[src/rtl/re_log_accum.sv]
// re_log_accum: frame accumulator for remapped {k, m2} words.
// Sums FRAME_LEN accepted beats, then holds the sum until the result handshake.
//
// Ports:
//   clk, rst              clock, asynchronous active-high reset
//   in_valid, in_data     upstream beat (unsigned `NUM_LENGTH bits)
//   in_ready              high in IDLE/ACC, low while a result is pending
//   clr                   synchronous frame abort, overrides all handshakes
//   out_valid, out_ready  result handshake
//   out_sum, out_ovf      frame sum and sticky overflow flag
//
// Optional feature: define RE_ACC_SAT_EN to saturate the sum at 2^ACC_W-1
// and report overflow on out_ovf; otherwise the sum wraps and out_ovf is 0.

`ifndef NUM_LENGTH
`define NUM_LENGTH 32
`endif

module re_log_accum #(
   parameter int FRAME_LEN = 16,
   parameter int ACC_W     = 40
) (
   input  logic                   clk,
   input  logic                   rst,
   input  logic                   in_valid,
   input  logic [`NUM_LENGTH-1:0] in_data,
   output logic                   in_ready,
   input  logic                   clr,
   output logic                   out_valid,
   input  logic                   out_ready,
   output logic [ACC_W-1:0]       out_sum,
   output logic                   out_ovf
);

   localparam int          NL = `NUM_LENGTH;
   localparam logic [15:0] FL = 16'(FRAME_LEN);

   typedef enum logic [1:0] {
      IDLE,
      ACC,
      OUT
   } state_t;

   state_t           state;
   logic [ACC_W-1:0] acc;
   logic [15:0]      cnt;
   logic [15:0]      cnt_nxt;
   logic [ACC_W:0]   sum;

`ifdef RE_ACC_SAT_EN
   logic ovf;
`else
   logic unused_carry;
`endif

   // Handshake outputs decode straight from the state register.
   assign in_ready  = (state != OUT);
   assign out_valid = (state == OUT);
   assign out_sum   = acc;

   // One extra bit so the carry-out of the frame sum is visible.
   assign sum     = {1'b0, acc} + {{(ACC_W + 1 - NL){1'b0}}, in_data};
   assign cnt_nxt = cnt + 16'd1;

`ifdef RE_ACC_SAT_EN
   assign out_ovf = ovf;
`else
   assign out_ovf      = 1'b0;
   assign unused_carry = sum[ACC_W];
`endif

   always_ff @(posedge clk or posedge rst) begin
      if (rst) begin
         state <= IDLE;
         acc   <= '0;
         cnt   <= '0;
`ifdef RE_ACC_SAT_EN
         ovf   <= 1'b0;
`endif
      end else if (clr) begin
         state <= IDLE;
         acc   <= '0;
         cnt   <= '0;
`ifdef RE_ACC_SAT_EN
         ovf   <= 1'b0;
`endif
      end else begin
         unique case (state)
            IDLE: begin
               // First beat loads rather than adds; it can never overflow.
               if (in_valid) begin
                  acc   <= {{(ACC_W - NL){1'b0}}, in_data};
                  cnt   <= 16'd1;
                  state <= (FL == 16'd1) ? OUT : ACC;
               end
            end
            ACC: begin
               if (in_valid) begin
`ifdef RE_ACC_SAT_EN
                  // Once clamped, stay clamped for the rest of the frame.
                  if (ovf || sum[ACC_W]) begin
                     acc <= '1;
                     ovf <= 1'b1;
                  end else begin
                     acc <= sum[ACC_W-1:0];
                  end
`else
                  acc <= sum[ACC_W-1:0];
`endif
                  cnt <= cnt_nxt;
                  if (cnt_nxt == FL) begin
                     state <= OUT;
                  end
               end
            end
            OUT: begin
               // No beat is taken on the handshake cycle; next frame
               // starts from IDLE.
               if (out_ready) begin
                  state <= IDLE;
                  acc   <= '0;
                  cnt   <= '0;
`ifdef RE_ACC_SAT_EN
                  ovf   <= 1'b0;
`endif
               end
            end
            default: begin
               state <= IDLE;
            end
         endcase
      end
   end

endmodule

[config.mk]
export PLATFORM = asap7
export DESIGN_NAME = re_log_accum
export DESIGN_NICKNAME = d
export VERILOG_FILES = /design/src/rtl/re_log_accum.sv
export SDC_FILE = /design/constraint.sdc
export NUM_CORES = 1
export LEC_CHECK = 0
export ABC_AREA = 1
export BUFFER_PORTS_ARGS = -buffer_cell BUFx2_ASAP7_75t_R
export CAP_MARGIN = 20
export CORE_AREA = 1.5 1.5 13.8 18.8
export CORNER = WC
export DETAILED_ROUTE_END_ITERATION = 10
export DIE_AREA = 0 0 15.3 20.3
export PLACE_DENSITY = 0.61
export SYNTH_ARGS = -nofsm -noshare
export SYNTH_HDL_FRONTEND = slang
export SYNTH_SLANG_ARGS = --single-unit
[constraint.sdc]
# times in ps, capacitances in fF
create_clock -name clk -period 650 [get_ports clk]
set_input_delay 32.5 -clock clk [delete_from_list [all_inputs] [get_ports clk]]
set_output_delay 32.5 -clock clk [all_outputs]
set_load 1 [all_outputs]
# After elaboration in Yosys (flattened, before gate mapping)
# Index checks and enable logic that the tools add are counted.
[word_totals]
register_bits = 58
inputBits = 37
wordCells = 33
[op_classes]
addsub = 2
eq_ne = 8
muxes = 16
n_reduce_logical = 4
[ops]
columns = ["op", "count"]
rows = [
  ["40-bit two-way mux", 4],
  ["40-bit one-hot mux with 3 select lines", 1],
  ["16-bit two-way mux", 4],
  ["16-bit one-hot mux with 3 select lines", 1],
  ["40-bit by 32-bit adder with 40-bit output", 1],
  ["16-bit by 1-bit adder with 16-bit output, second input constant", 1],
  ["16-bit by 5-bit equality test with 1-bit output, second input constant", 1],
  ["2-bit two-way mux", 5],
  ["3-bit != test, second input constant", 3],
  ["4-bit AND reduction", 2],
  ["2-bit one-hot mux with 3 select lines", 1],
  ["4-bit nonzero test", 1],
  ["3-bit by 2-bit != test with 1-bit output, second input constant", 1],
  ["2-bit by 1-bit equality test with 1-bit output, second input constant", 1],
  ["2-bit equality test, second input constant", 1],
  ["2-bit zero test", 1],
  ["2-bit != test, second input constant", 1],
]

# Logic depth before layout (Yosys ltp)
# Gate-level depths: netlist (run 1).
[depth]
depth_word = 6
mapped_depth = 15
ltp_nobuf = 15

# Worst setup path after synthesis (run 1)
# OpenSTA, ideal clock, no wires.
[synth_timing]
path_type = "flip-flop to flip-flop"
from = "register acc[0] (netlist: out_sum[0])"
to = "register acc[34] (netlist: out_sum[34])"
setup_ps = 36.1
arrival_time_ps = 497.7
required_time_ps = 613.9
path_slack_ps = 116.2
path_stages_with_launch = 16
n_path_buf = 0
synth_period_minus_slack_ps = 533.8
path_cell_list = "DFFASRHQNx1 -> INVx1 -> AND2x2 -> FAx1 -> INVx1 -> NAND2x1 -> NOR2x1 -> AND2x2 -> NOR2x1 -> OAI21x1 -> AND2x4 -> OAI21x1 -> AOI21x1 -> NAND2x2 -> INVx2 -> NOR2x2"
[synth_via]
elab_chain_len = 4
[synth_lines]
columns = ["item", "line", "source"]
rows = [
  ["start: declaration", "45", "logic [ACC_W-1:0] acc;"],
  ["start signal: assignment", "92", "acc <= {{(ACC_W - NL){1'b0}}, in_data};"],
  ["start signal: assignment", "108", "acc <= sum[ACC_W-1:0];"],
  ["40-bit by 32-bit adder with 40-bit output", "62", "assign sum = {1'b0, acc} + {{(ACC_W + 1 - NL){1'b0}}, in_data};"],
  ["40-bit two-way mux", "98", "if (in_valid) begin"],
  ["40-bit one-hot mux with 3 select lines", "88", "unique case (state)"],
  ["40-bit two-way mux", "80", "end else if (clr) begin"],
]
# Every way passes these cells. The select of a mux whose other input is x is not followed.
# A chain may end at the register's enable or synchronous reset.

# Worst setup path after layout (run 1)
[layout_timing]
from = "register state[0]"
to = "register acc[34] (netlist: out_sum[34])"
[layout_via]
elab_chain_len = 3
elab_cells_between_ends = 10
[layout_lines]
columns = ["item", "line", "source"]
rows = [
  ["start: declaration", "44", "state_t state;"],
  ["start signal: assignment", "94", "state <= (FL == 16'd1) ? OUT : ACC;"],
  ["2-bit equality test (tied with other cells)", "88", ""],
  ["3-bit by 2-bit != test with 1-bit output (no source line) (tied with other cells)", "n/a", ""],
  ["4-bit AND reduction (no source line) or 40-bit two-way mux (tied branches)", "n/a", ""],
]
# Several ways; a longest one is shown, not always the timed one.

==> results of run 1 <==
==> path summary, 6_finish.rpt <==
path	start	endpoint	slack, ps	cells past startpoint
worst max-delay path	state[0]	out_sum[34]	83	11
worst min-delay path	rst	cnt[9]	1	3
worst max register to register	state[0]	out_sum[34]	83	11
worst min register to register	out_sum[35]	out_sum[35]	91	1
max in group asynchronous	rst	out_sum[25]	468	4
min in group clk	in_data[24]	out_sum[24]	4	4
==> what timing repair did <==
item	CTS	global route
resized for setup	0	0
hold buffers	31	8
hold endpoints to repair	57	8
==> worst min-delay path: stages <==
cell and delay (ps):
BUFx2_ASAP7_75t_R 23, BUFx2_ASAP7_75t_R 29, INVx3_ASAP7_75t_R 64
==> cell usage after synthesis <==
library cell,number,area share
INVx1_ASAP7_75t_R,147,0.070
AND2x2_ASAP7_75t_R,88,0.083
AOI21x1_ASAP7_75t_R,74,0.093
OAI21x1_ASAP7_75t_R,65,0.082
NAND2x1_ASAP7_75t_R,63,0.060
NOR2x1_ASAP7_75t_R,63,0.060
DFFASRHQNx1_ASAP7_75t_R,58,0.24
XNOR2x2_ASAP7_75t_R,28,0.049
XOR2x2_ASAP7_75t_R,24,0.042
AO22x1_ASAP7_75t_R,21,0.030
AO21x1_ASAP7_75t_R,17,0.016
OA21x2_ASAP7_75t_R,16,0.018
AND3x1_ASAP7_75t_R,14,0.013
AOI22x1_ASAP7_75t_R,11,0.017
BUFx2_ASAP7_75t_R,11,0.0087
OAI22x1_ASAP7_75t_R,11,0.017
INVx2_ASAP7_75t_R,10,0.0063
NAND3x1_ASAP7_75t_R,9,0.016
MAJx2_ASAP7_75t_R,6,0.0085
NAND2x2_ASAP7_75t_R,6,0.0095
OR2x2_ASAP7_75t_R,6,0.0057
NOR2x2_ASAP7_75t_R,5,0.0079
XNOR2x1_ASAP7_75t_R,5,0.0095
AND4x1_ASAP7_75t_R,4,0.0044
AND3x2_ASAP7_75t_R,3,0.0033
AO32x1_ASAP7_75t_R,3,0.0038
NOR3x1_ASAP7_75t_R,3,0.0052
OR3x1_ASAP7_75t_R,3,0.0028
BUFx3_ASAP7_75t_R,2,0.0019
INVx3_ASAP7_75t_R,2,0.0016
OR4x1_ASAP7_75t_R,2,0.0022
AND2x4_ASAP7_75t_R,1,0.0016
AOI211x1_ASAP7_75t_R,1,0.0019
BUFx12f_ASAP7_75t_R,1,0.0028
BUFx4f_ASAP7_75t_R,1,0.0013
BUFx6f_ASAP7_75t_R,1,0.0016
FAx1_ASAP7_75t_R,1,0.0022
INVx5_ASAP7_75t_R,1,0.0011
OA211x2_ASAP7_75t_R,1,0.0013
OA22x2_ASAP7_75t_R,1,0.0016
TIEHIx1_ASAP7_75t_R,1,0.00047
TIELOx1_ASAP7_75t_R,1,0.00047
==> power by group through the flow <==
stage	clock network [mW]	logic [mW]	registers, mW
global route	0.0778	0.169	0.0685
finish	0.0733	0.161	0.0680
floorplan	0	0.132	0.0688
global placement	0	0.158	0.0694
detailed placement	0	0.158	0.0694
CTS	0.0749	0.161	0.0681
==> logic make-up after synthesis <==
logic type,Yosys count,synth area share
other,2,0.000946
buffers and inverters,176,0.0948
AOI/OAI and AO/OA,221,0.282
DFF,58,0.238
xor gates and xnor gates,57,0.0997
adders and majority gates,7,0.0107
and+or+nand+nor,270,0.274
==> sequential cells by signal, indices dropped and copies added, names as in the netlist <==
signal   cells
state        2
out_sum     40
cnt         16
==> final cells by class <==
type	instances	area, µm²
timing repair buffer	124	9.05
clock buffer	15	1.88
sequential	58	22.0
tie	59	2.58
tap	126	3.67
multi-input combinational	555	61.6
inverter	160	7.29
fill	1249	100
==> layer usage <==
layer / routed length (µm) / track usage / vias up
M1: - / - / 2803
M2: 760 / 0.172 / 3871
M3: 1170 / 0.194 / 238
M4: 102 / 0.0169 / 61
M5: 66 / 0.0218 / 0
M6: 0 / 0 / 0
M7: 0 / 0 / -
==> per-stage QoR <==
step	std cells	utilization	setup slack, ps	hold slack [ps]	total power [mW]
floorplan	848	-	116	40.5	0.201
global route	1097	0.518	54.8	0.301	0.316
detailed placement	1043	0.496	83.9	75.7	0.228
finish	1097	0.518	83.4	1.12	0.302
CTS	1089	0.516	84.2	0.175	0.304
global placement	1043	0.496	91.3	76.2	0.228
==> key figures, run 1 <==
Synth
  • Instance count of the mapped netlist: 791
  • Syn Std Cell Area: ~92 µm²
  • Count of yosys warnings during synthesis: 1
  • Count of state elements after synthesis: 58
  • Per-instance average area after synthesis: between 0.1 and 0.15 µm²
  • Proportion of synthesized chip area in sequential cells: 0.238
  • Number of distinct library cells after synthesis: 42

Pwr
  • Total internal power: approximately 0.17 mW
  • Clock share of power: 0.243
  • Share of total power in sequential cells: 0.225
  • Net switching power of the design: about 0.13 mW
  • Leakage component of the power: 1150 nW
  • Cell area power density: about 2800 nW/µm²
  • Maximum vdd drop: a little over 1 mV
  • Logic pwr share: 0.532
  • Switching part of the total power: 0.420

Place
  • Total cell area at the placement stage: between 100 and 150 µm²
  • Port Buffer Count: a little under 80
  • Placed wire-length estimate: ~1700 µm
  • Last weighted congestion value of the routability-driven placer: approximately 0.6

STA
  • Final setup violation count: 0
  • Rel. slew slack: 0.329
  • Total Negative Setup Slacks: 0 ps
  • Fin Clk Skew: approximately 7.1 ps
  • Setup repair after global routing missed its margin: no
  • Slew at the pin closest to its max-slew limit: between 200 and 250 ps
  • Final cycle utilization of the critical path: 0.872
  • Final Max Tran Viols: 0
  • Number of hold violations in the final report: 0
  • Achievable Freq: approximately 1800 MHz
  • Period minus WS final: 567 ps

Clock tree
  • TritonCTS clock tree: done
  • Maximum root-to-sink buffer count: 2
  • Maximum level of the CTS H-tree: 3
  • Number of buffers inserted during clock tree synthesis: 9
  • Clock slew at reported path FFs: 33 ps
  • Clk Latency, worst-skew pair: about 94 ps
  • Clock tree sinks: between 50 and 60
  • Clock tree root buffer cell: BUFx4_ASAP7_75t_R
  • # Post-CTS Setup Buffers: 0

Final layout
  • Most frequent cells in the layout: 146 x INVx1_ASAP7_75t_R, 125 x BUFx2_ASAP7_75t_R, 88 x AND2x2_ASAP7_75t_R
  • Nets@finish: 1005
  • Leading cell type in the layout, fill and taps excluded: INVx1_ASAP7_75t_R
  • Ratio of cells with drive above 1 in the final layout: 0.349
  • Layout overhead on the synthesized area: 16.9%
  • Diodes inserted: 0
  • Post-route cell area: about 110 µm²

Route
  • Via density: ~6.4
  • Drt initial violations: 63
  • Drt drc: 0
  • Routed len/inst: 1.91 µm
  • 1st-pass router iterations: 3
  • Post-route antenna net violation count: 0
  • Final wirelength: 2100 µm
  • Via count: roughly 7000

GRT
  • Aggregate global routing overflow: 0
  • Global-route usage over all layers: 0.0844
  • Pin count of the biggest net entering global routing: 36
  • Wire length of the first global-routing pass: approximately 3300 µm
  • Number of global-route vias before repair: between 6000 and 7000

Min path
  • Hold/Removal Path Class: in2async

Worst setup path
  • Element type at the critical path start: flop
  • Data required time of the critical path: approximately 700 ps
  • CP Capture Type: flop
  • Arrival time reported for the critical path endpoint: approximately 630 ps
  • Cell breakdown of the critical path: INVx3 > NOR2x2 > AND3x1 > INVx2 > OAI21x1 > AO21x2 > BUFx2 > AOI21x1 > NAND2x2 > INVx2 > NOR2x2
  • Classification of the worst setup path: reg2reg
  • Maximum single-stage delay on the critical path: about 120 ps
  • Largest delay share family, worst path: buffers and inverters
  • Crit-path max FO: 12
  • Cell with the largest stage delay on the worst path: DFFASRHQNx1_ASAP7_75t_R
  • Critical path buffer and inverter count: 4

Floorplan
  • Die footprint: 311 µm²
  • Width of the die: 15.3 µm
  • Y dimension of the die: just over 20 µm
  • I/O Pins: 80
  • Row cnt: 63
  • Starting utilization of the core area: 0.443
  • Core box area: approximately 210 µm²

Run
  • Total of max-cap violations: 0

Status
  • Run status: completed
No activity file was read; power rests on OpenSTA's default activity.
==> inputs of run 2 (changes only) <==
--- a/config.mk
+++ b/config.mk
@@ -8,11 +8,13 @@
 export ABC_AREA = 1
 export BUFFER_PORTS_ARGS = -buffer_cell BUFx2_ASAP7_75t_R
 export CAP_MARGIN = 20
-export CORE_AREA = 1.5 1.5 13.8 18.8
+export CELL_PAD_IN_SITES_DETAIL_PLACEMENT = 2
+export CELL_PAD_IN_SITES_GLOBAL_PLACEMENT = 2
+export CORE_AREA = 1.5 1.5 14.8 20.3
 export CORNER = WC
 export DETAILED_ROUTE_END_ITERATION = 10
-export DIE_AREA = 0 0 15.3 20.3
-export PLACE_DENSITY = 0.61
+export DIE_AREA = 0 0 16.3 21.8
+export PLACE_DENSITY = 0.78
 export SYNTH_ARGS = -nofsm -noshare
 export SYNTH_HDL_FRONTEND = slang
 export SYNTH_SLANG_ARGS = --single-unit
==> run 2 against run 1 <==
Net effect:
- first-iteration DRC count grew 29%
- non-clock buffer count grew 7
- final area grew 0.74%
- core utilization shrank 7.8 points
- die area grew 14%
- fmax shrank 2.4%
- global-route usage shrank 0.074 points
- highest routed layer unchanged
- sequential power is essentially flat
- clock power shrank 5.7%
- clock skew is essentially flat
==> key figures, run 2 (same netlist as run 1, synthesis figures left out) <==
Status
  • Run status: completed (unchanged)

Pwr
  • Cell area power density: 2760 nW/µm² (was 2790 nW/µm²)
  • Maximum vdd drop: 0.759 mV (was 1.01 mV)
  • Total power: 0.300 mW (was 0.302 mW)
  • Leakage component of the power: 1160 nW (was 1150 nW)

Route
  • Final wirelength: 2420 µm (was 2100 µm)
  • Routed length on M3: 1380 µm (was 1170 µm)
  • Post-route antenna net violation count: 0 (unchanged)
  • 1st-pass router iterations: 4 (was 3)
  • Drt initial violations: 81 (was 63)
  • Routed len/inst: 2.17 µm (was 1.91 µm)
  • M2 wire length: 850 µm (was 760 µm)
  • Via count: 7078 (was 6973)
  • Routed M4 length: 119 µm (was 102 µm)
  • Via density: 6.34 (was 6.36)
  • Drt drc: 0 (unchanged)

GRT
  • Aggregate global routing overflow: 0 (unchanged)
  • Number of global-route vias before repair: 7158 (was 6629)
  • Global-route usage over all layers: 0.0837 (was 0.0844)
  • Wire length of the first global-routing pass: 3760 µm (was 3310 µm)
  • Pin count of the biggest net entering global routing: 44 (was 36)

Clock tree
  • Resized Gates After CTS: 0 (unchanged)
  • Clock slew at reported path FFs: 34 ps (was 33 ps)
  • Maximum root-to-sink buffer count: 2 (unchanged)
  • Clk Latency, worst-skew pair: 96 ps (was 94 ps)
  • Number of buffers inserted during clock tree synthesis: 9 (unchanged)
  • # Post-CTS Setup Buffers: 0 (unchanged)
  • Clock tree root buffer cell: BUFx4_ASAP7_75t_R (unchanged)
  • TritonCTS clock tree: done (unchanged)
  • Clock tree sinks: 58 (unchanged)
  • Maximum level of the CTS H-tree: 3 (unchanged)

STA
  • Setup slack after layout: 69.6 ps (was 83.4 ps)
  • Number of hold violations in the final report: 0 (unchanged)
  • Total Negative Setup Slacks: 0 ps (unchanged)
  • Achievable Freq: 1720 MHz (was 1760 MHz)
  • Setup repair after global routing missed its margin: no (unchanged)
  • Fin Clk Skew: 7.05 ps (was 7.06 ps)
  • Final cycle utilization of the critical path: 0.893 (was 0.872)
  • Period minus WS final: 580 ps (was 567 ps)
  • Final setup violation count: 0 (unchanged)
  • Final Max Tran Viols: 0 (unchanged)
  • Slew at the pin closest to its max-slew limit: 213 ps (was 215 ps)
  • Rel. slew slack: 0.333 (was 0.329)

Floorplan
  • Width of the die: 16.3 µm (was 15.3 µm)
  • Starting utilization of the core area: 0.374 (was 0.443)
  • Row cnt: 69 (was 63)
  • Core box area: 247 µm² (was 209 µm²)
  • Y dimension of the die: 21.8 µm (was 20.3 µm)
  • I/O Pins: 80 (unchanged)
  • Die footprint: 355 µm² (was 311 µm²)

Worst setup path
  • Arrival time reported for the critical path endpoint: 648 ps (was 632 ps)
  • Data required time of the critical path: 718 ps (was 715 ps)
  • CP Capture Type: flop (unchanged)
  • Count of cells along the worst register-to-register path: 10 (was 11)
  • Cell occurring most often along the worst timing path: NOR2x2_ASAP7_75t_R
  • Source of the worst register-to-register timing path: state[1] (was state[0])
  • Classification of the worst setup path: reg2reg (unchanged)
  • Cell breakdown of the critical path: NOR2x2 > AND3x1 > INVx2 > OAI21x1 > AO21x2 > BUFx6f > NOR2x2 > INVx2 > OAI21x1 > NOR2x2 (was INVx3 > NOR2x2 > AND3x1 > INVx2 > OAI21x1 > AO21x2 > BUFx2 > AOI21x1 > NAND2x2 > INVx2 > NOR2x2)
  • Maximum single-stage delay on the critical path: 127 ps (was 124 ps)
  • Crit-path max FO: 20 (was 12)
  • Endpoint of the most critical register-to-register path: out_sum[34] (unchanged)
  • Element type at the critical path start: flop (unchanged)
  • Reg2Reg Setup Slack: 70 ps (was 83 ps)
  • Cell with the largest stage delay on the worst path: DFFASRHQNx1_ASAP7_75t_R (unchanged)

Final layout
  • Nets@finish: 1012 (was 1005)
  • Ratio of cells with drive above 1 in the final layout: 0.354 (was 0.349)
  • Final Core Density: 0.440 (was 0.518)
  • Flip-flop count of the largest register after layout: 40 (unchanged)
  • Leading cell type in the layout, fill and taps excluded: INVx1_ASAP7_75t_R (unchanged)
  • Filler-free cell count of the finished design: 1117 (was 1097)
  • Most frequent cells in the layout: 146 x INVx1_ASAP7_75t_R, 129 x BUFx2_ASAP7_75t_R, 88 x AND2x2_ASAP7_75t_R (was 146 x INVx1_ASAP7_75t_R, 125 x BUFx2_ASAP7_75t_R, 88 x AND2x2_ASAP7_75t_R)
  • Diodes inserted: 0 (unchanged)
  • Layout overhead on the synthesized area: 17.8% (was 16.9%)

Min path
  • Worst Hold Endpoint: state[0]
  • Hold/Removal Path Class: in2reg (was in2async)
  • Hold Crit Start: in_valid
  • Hold Crit Depth: 5

Run
  • Total of max-cap violations: 0 (unchanged)

Place
  • Post-placement setup slack: 72.8 ps (was 83.9 ps)
  • Port Buffer Count: 78 (unchanged)
  • Last weighted congestion value of the routability-driven placer: 0.573 (was 0.583)
  • Number of cells after detailed placement: 1057 (was 1043)
  • Placed wire-length estimate: 1970 µm (was 1710 µm)
run 2: cell count changes in the layout (fill, tap and decap cells not counted), sizes merged:
cell  previous run  this run
BUF            139       142
INV            160       165
run 2: worst max path at each step:
stage | startpoint | endpoint | slack, ps | depth (start not counted)
after floorplan | out_sum[0] | out_sum[34] | 116 | 15
after global placement | state[1] | out_sum[34] | 79 | 10
after global routing | state[1] | out_sum[34] | 46 | 10
after CTS | state[1] | cnt[5] | 70 | 9
final | state[1] | out_sum[34] | 70 | 10
after detailed placement | state[1] | out_sum[34] | 73 | 10
run 2: final cells by class:
class / instances / area [µm²]
clock buffers: 11 / 1.33
well taps: 138 / 4.02
tie cells: 59 / 2.58
fillers: 1749 / 139
inverters: 160 / 7.29
clock inverters: 5 / 0.423
multi-input cells: 555 / 61.6
repair buffers: 131 / 9.64
flip-flops and latches: 58 / 22.0
run 2: report_power, final:
group | internal (mW) | total (mW) | leakage (nW) | switching [mW]
Sequential | 0.0616 | 0.0678 | 115 | 0.00608
Combinational | 0.0712 | 0.163 | 1010 | 0.0913
Clock | 0.0325 | 0.0691 | 30.1 | 0.0366
run 2: stage by stage:
step	hold slack [ps]	cell area [µm²]
4_1_cts	0.523	109
6_report	6.82	109
3_5_place_dp	76.5	104
5_1_grt	0.581	109
2_1_floorplan	40.5	94.9
3_3_place_gp	75.6	104
run 2: layer usage:
layer	vias to the layer above	GRT usage	part of all wire
M6	0	0	0
M3	193	0.200	0.57
M1	2818	-	-
M4	57	0.0204	0.049
M5	0	0.0222	0.028
M7	-	0	0
M2	4010	0.157	0.35
run 2: critical path: cells and delay by family (launching register included):
family | cells | cell delay [ps]
compound gates | 3 | 150
buf+inv | 3 | 136
simple gates | 4 | 135
flops | 1 | 127
run 2: timing repair:
action                                  CTS  global route
endpoints found under the hold margin    73             3
hold buffers                             41             3
endpoints found under the setup margin    0             0
==> inputs of run 3 (changes only) <==
--- a/config.mk
+++ b/config.mk
@@ -5,15 +5,14 @@
 export SDC_FILE = /design/constraint.sdc
 export NUM_CORES = 1
 export LEC_CHECK = 0
-export ABC_AREA = 1
 export BUFFER_PORTS_ARGS = -buffer_cell BUFx2_ASAP7_75t_R
 export CAP_MARGIN = 20
 export CELL_PAD_IN_SITES_DETAIL_PLACEMENT = 2
 export CELL_PAD_IN_SITES_GLOBAL_PLACEMENT = 2
-export CORE_AREA = 1.5 1.5 14.8 20.3
+export CORE_AREA = 1.5 1.5 14.7 20.1
 export CORNER = WC
 export DETAILED_ROUTE_END_ITERATION = 10
-export DIE_AREA = 0 0 16.3 21.8
+export DIE_AREA = 0 0 16.2 21.6
 export PLACE_DENSITY = 0.78
 export SYNTH_ARGS = -nofsm -noshare
 export SYNTH_HDL_FRONTEND = slang
==> run 3 against run 2 <==
Net effect:
- non-clock buffer count decreased by 5
- global-route usage increased by 1.5 points
- flip-flop and latch count unchanged
- via count increased by 11%
- register-to-register slack got worse by 50 ps
- power decreased by 5.2%
- worst hold slack got worse by 1.0 ps
- critical path type unchanged
- largest cell class unchanged
- highest routed layer unchanged
==> key figures, run 3 <==
STA
  • Setup repair after global routing missed its margin: no (unchanged)
  • Final cycle utilization of the critical path: 0.969 (was 0.893)
  • Achievable Freq: 1590 MHz (was 1720 MHz)
  • Slew at the pin closest to its max-slew limit: 208 ps (was 213 ps)
  • Number of hold violations in the final report: 0 (unchanged)
  • Rel. slew slack: 0.351 (was 0.333)
  • Period minus WS final: 630 ps (was 580 ps)
  • Fin Clk Skew: 6.54 ps (was 7.05 ps)
  • Setup slack after layout: 20.0 ps (was 69.6 ps)
  • Final Max Tran Viols: 0 (unchanged)
  • Final setup violation count: 0 (unchanged)
  • Worst Hold Margin: 5.80 ps (was 6.82 ps)
  • Total Negative Setup Slacks: 0 ps (unchanged)

Route
  • 1st-pass router iterations: 4 (unchanged)
  • Drt drc: 0 (unchanged)
  • Post-route antenna net violation count: 0 (unchanged)
  • Via density: 7.55 (was 6.34)
  • Drt initial violations: 159 (was 81)
  • Routed len/inst: 2.74 µm (was 2.17 µm)
  • Via count: 7891 (was 7078)
  • Final wirelength: 2860 µm (was 2420 µm)

Final layout
  • Post-route cell area: 108 µm² (was 109 µm²)
  • Leading cell type in the layout, fill and taps excluded: BUFx2_ASAP7_75t_R (was INVx1_ASAP7_75t_R)
  • Diodes inserted: 0 (unchanged)
  • Area used by sequential logic in the layout: 22.0 µm² (unchanged)
  • Layout overhead on the synthesized area: 16.1% (was 17.8%)
  • Ratio of cells with drive above 1 in the final layout: 0.427 (was 0.354)
  • Count of filler cells inserted in the layout: 1619 (was 1749)
  • Most frequent cells in the layout: 127 x BUFx2_ASAP7_75t_R, 71 x AND2x2_ASAP7_75t_R, 70 x INVx1_ASAP7_75t_R (was 146 x INVx1_ASAP7_75t_R, 129 x BUFx2_ASAP7_75t_R, 88 x AND2x2_ASAP7_75t_R)
  • Nets@finish: 942 (was 1012)
  • Total area of multi-input combinational cells: 65.1 µm² (was 61.6 µm²)
  • Flip-flop count of the largest register after layout: 40 (unchanged)

Clock tree
  • Clock slew at reported path FFs: 34 ps (about the same)
  • Number of buffers inserted during clock tree synthesis: 9 (unchanged)
  • Clk Latency, worst-skew pair: 96 ps (about the same)
  • Clock tree sinks: 58 (unchanged)
  • Clock tree root buffer cell: BUFx4_ASAP7_75t_R (unchanged)
  • TritonCTS clock tree: done (unchanged)
  • Maximum level of the CTS H-tree: 3 (unchanged)
  • Maximum root-to-sink buffer count: 2 (unchanged)

Worst setup path
  • Data required time of the critical path: 738 ps (was 718 ps)
  • Element type at the critical path start: flop (unchanged)
  • Arrival time reported for the critical path endpoint: 718 ps (was 648 ps)
  • Classification of the worst setup path: reg2reg (unchanged)
  • CP Capture Type: flop (unchanged)
  • Crit-path max FO: 4 (was 20)

GRT
  • Pin count of the biggest net entering global routing: 41 (was 44)
  • Most heavily used metal layer in global routing: M3 (unchanged)
  • Number of global-route vias before repair: 7905 (was 7158)
  • Fraction of M2 tracks used by global routing: 0.188 (was 0.157)
  • Global-route usage over all layers: 0.0986 (was 0.0837)
  • M3 Use GR: 0.239 (was 0.200)
  • Aggregate global routing overflow: 0 (unchanged)
  • Routing usage on M4: 0.0236 (was 0.0204)
  • Wire length of the first global-routing pass: 4340 µm (was 3760 µm)

Synth
  • Commonest cells in the synthesized netlist: 71 x AND2x2_ASAP7_75t_R, 71 x INVx1_ASAP7_75t_R, 62 x AO21x1_ASAP7_75t_R (was 147 x INVx1_ASAP7_75t_R, 88 x AND2x2_ASAP7_75t_R, 74 x AOI21x1_ASAP7_75t_R)
  • Per-instance average area after synthesis: 0.125 µm² (was 0.117 µm²)
  • Instance count of the mapped netlist: 744 (was 791)
  • Top cell type by total area after synthesis: DFFASRHQNx1_ASAP7_75t_R (unchanged)
  • Count of state elements after synthesis: 58 (unchanged)
  • Synth top area share: 0.237 (was 0.238)
  • Leading cell types by total area after synthesis: DFFASRHQNx1_ASAP7_75t_R 24%, XNOR2x2_ASAP7_75t_R 9.1%, AND2x2_ASAP7_75t_R 6.7%, AO21x1_ASAP7_75t_R 5.8%, NAND2x1_ASAP7_75t_R 4.0% (was DFFASRHQNx1_ASAP7_75t_R 24%, AOI21x1_ASAP7_75t_R 9.3%, AND2x2_ASAP7_75t_R 8.3%, OAI21x1_ASAP7_75t_R 8.2%, INVx1_ASAP7_75t_R 7.0%)
  • Count of yosys warnings during synthesis: 1 (unchanged)
  • Proportion of synthesized chip area in sequential cells: 0.237 (was 0.238)
  • Top flip-flop cell by instance count after synthesis: DFFASRHQNx1_ASAP7_75t_R (unchanged)
  • Number of distinct library cells after synthesis: 40 (was 42)
  • Syn Std Cell Area: 92.9 µm² (was 92.5 µm²)
  • Share of async-settable or async-resettable flops after synthesis: 1.00 (unchanged)

Floorplan
  • Y dimension of the die: 21.6 µm (was 21.8 µm)
  • Width of the die: 16.2 µm (was 16.3 µm)
  • Row cnt: 68 (was 69)
  • I/O Pins: 80 (unchanged)
  • Starting utilization of the core area: 0.384 (was 0.374)
  • Core box area: 242 µm² (was 247 µm²)
  • Die footprint: 350 µm² (was 355 µm²)

Pwr
  • Leakage component of the power: 1150 nW (was 1160 nW)
  • Total power: 0.285 mW (was 0.300 mW)
  • Cell area power density: 2640 nW/µm² (was 2760 nW/µm²)
  • Maximum vdd drop: 0.830 mV (was 0.759 mV)

Min path
  • Hold/Removal Path Class: in2reg (unchanged)

Place
  • Total cell area at the placement stage: 105 µm² (was 104 µm²)
  • Port Buffer Count: 78 (unchanged)
  • Placed wire-length estimate: 2240 µm (was 1970 µm)
  • Post-placement setup slack: 9.12 ps (was 72.8 ps)
  • Last weighted congestion value of the routability-driven placer: 0.596 (was 0.573)

Run
  • Total of max-cap violations: 0 (unchanged)

Status
  • Run status: completed (unchanged)
-- run 3: cell count changes after synthesis, sizes merged, moves of 26 or more --
cell and delta:
INV -86, NOR2 -60, AOI21 -58, AO21 +45, OAI21 -38, OR3 +29
OA211 +27, NAND2 -26
-- run 3: area by class of cell --
class,count,share of cell area
inverter,74,0.0307
clock inverter,3,0.00230
sequential,58,0.204
clock buffer,13,0.0143
tap,136,0.0367
tie,59,0.0239
timing repair buffer,126,0.0851
multi-input combinational,576,0.603
-- run 3: repair_timing --
action | in CTS | in global routing
setup buffers | 0 | 3
setup endpoints to repair | 0 | 6
hold buffers | 10 | 8
gates resized for setup | 0 | 1
hold endpoints to repair | 48 | 8
-- run 3: final timing paths --
path / cells past startpoint / slack (ps) / to / startpoint
setup / recovery: 12 / 20 / out_sum[26] / out_sum[0]
hold / removal: 3 / 6 / out_sum[29] / in_data[29]
setup reg to reg: 12 / 20 / out_sum[26] / out_sum[0]
hold reg to reg: 1 / 96 / out_sum[11] / out_sum[11]
max in group asynchronous: 4 / 460 / cnt[3] / rst
min in group asynchronous: 3 / 12 / cnt[13] / rst
-- run 3: where the power goes --
| part | leakage [nW] | switching (mW) | internal (mW) |
|---|---|---|---|
| combinational | 1000 | 0.0752 | 0.0702 |
| sequential | 116 | 0.00652 | 0.0614 |
| clock | 30.5 | 0.0349 | 0.0354 |
-- run 3: cells by family after synthesis --
logic type	count (synthesis)	share of synthesized area
buffers and inverters	108	0.0620
XOR/XNOR	64	0.110
AO/OA/AOI/OAI	242	0.313
other	2	0.000941
AND/OR/NAND/NOR	257	0.258
flip-flops	58	0.237
adder cells (fa/ha/maj)	13	0.0191
-- run 3: metal layers --
metal	vias up	wire length [µm]
M6	0	0
M4	60	193
M1	2936	-
M2	4574	980
M3	321	1630
M7	-	0
M5	0	58
-- run 3: per-stage QoR --
step / instances / util
2_1_floorplan: 801 / -
3_3_place_gp: 1008 / 0.432
3_5_place_dp: 1008 / 0.432
4_1_cts: 1034 / 0.443
5_1_grt: 1045 / 0.446
6_report: 1045 / 0.446
-- run 3: worst max-delay path, stage by stage, from the launching register on --
cell and delay [ps]:
DFFASRHQNx1_ASAP7_75t_R 100, INVx1_ASAP7_75t_R 26, AND2x2_ASAP7_75t_R 39, FAx1_ASAP7_75t_R 44
MAJx2_ASAP7_75t_R 52, OA211x2_ASAP7_75t_R 55, NOR3x1_ASAP7_75t_R 29, OR4x1_ASAP7_75t_R 70
BUFx2_ASAP7_75t_R 40, AO31x2_ASAP7_75t_R 28, XNOR2x2_ASAP7_75t_R 39, OA211x2_ASAP7_75t_R 49
AO221x1_ASAP7_75t_R 48
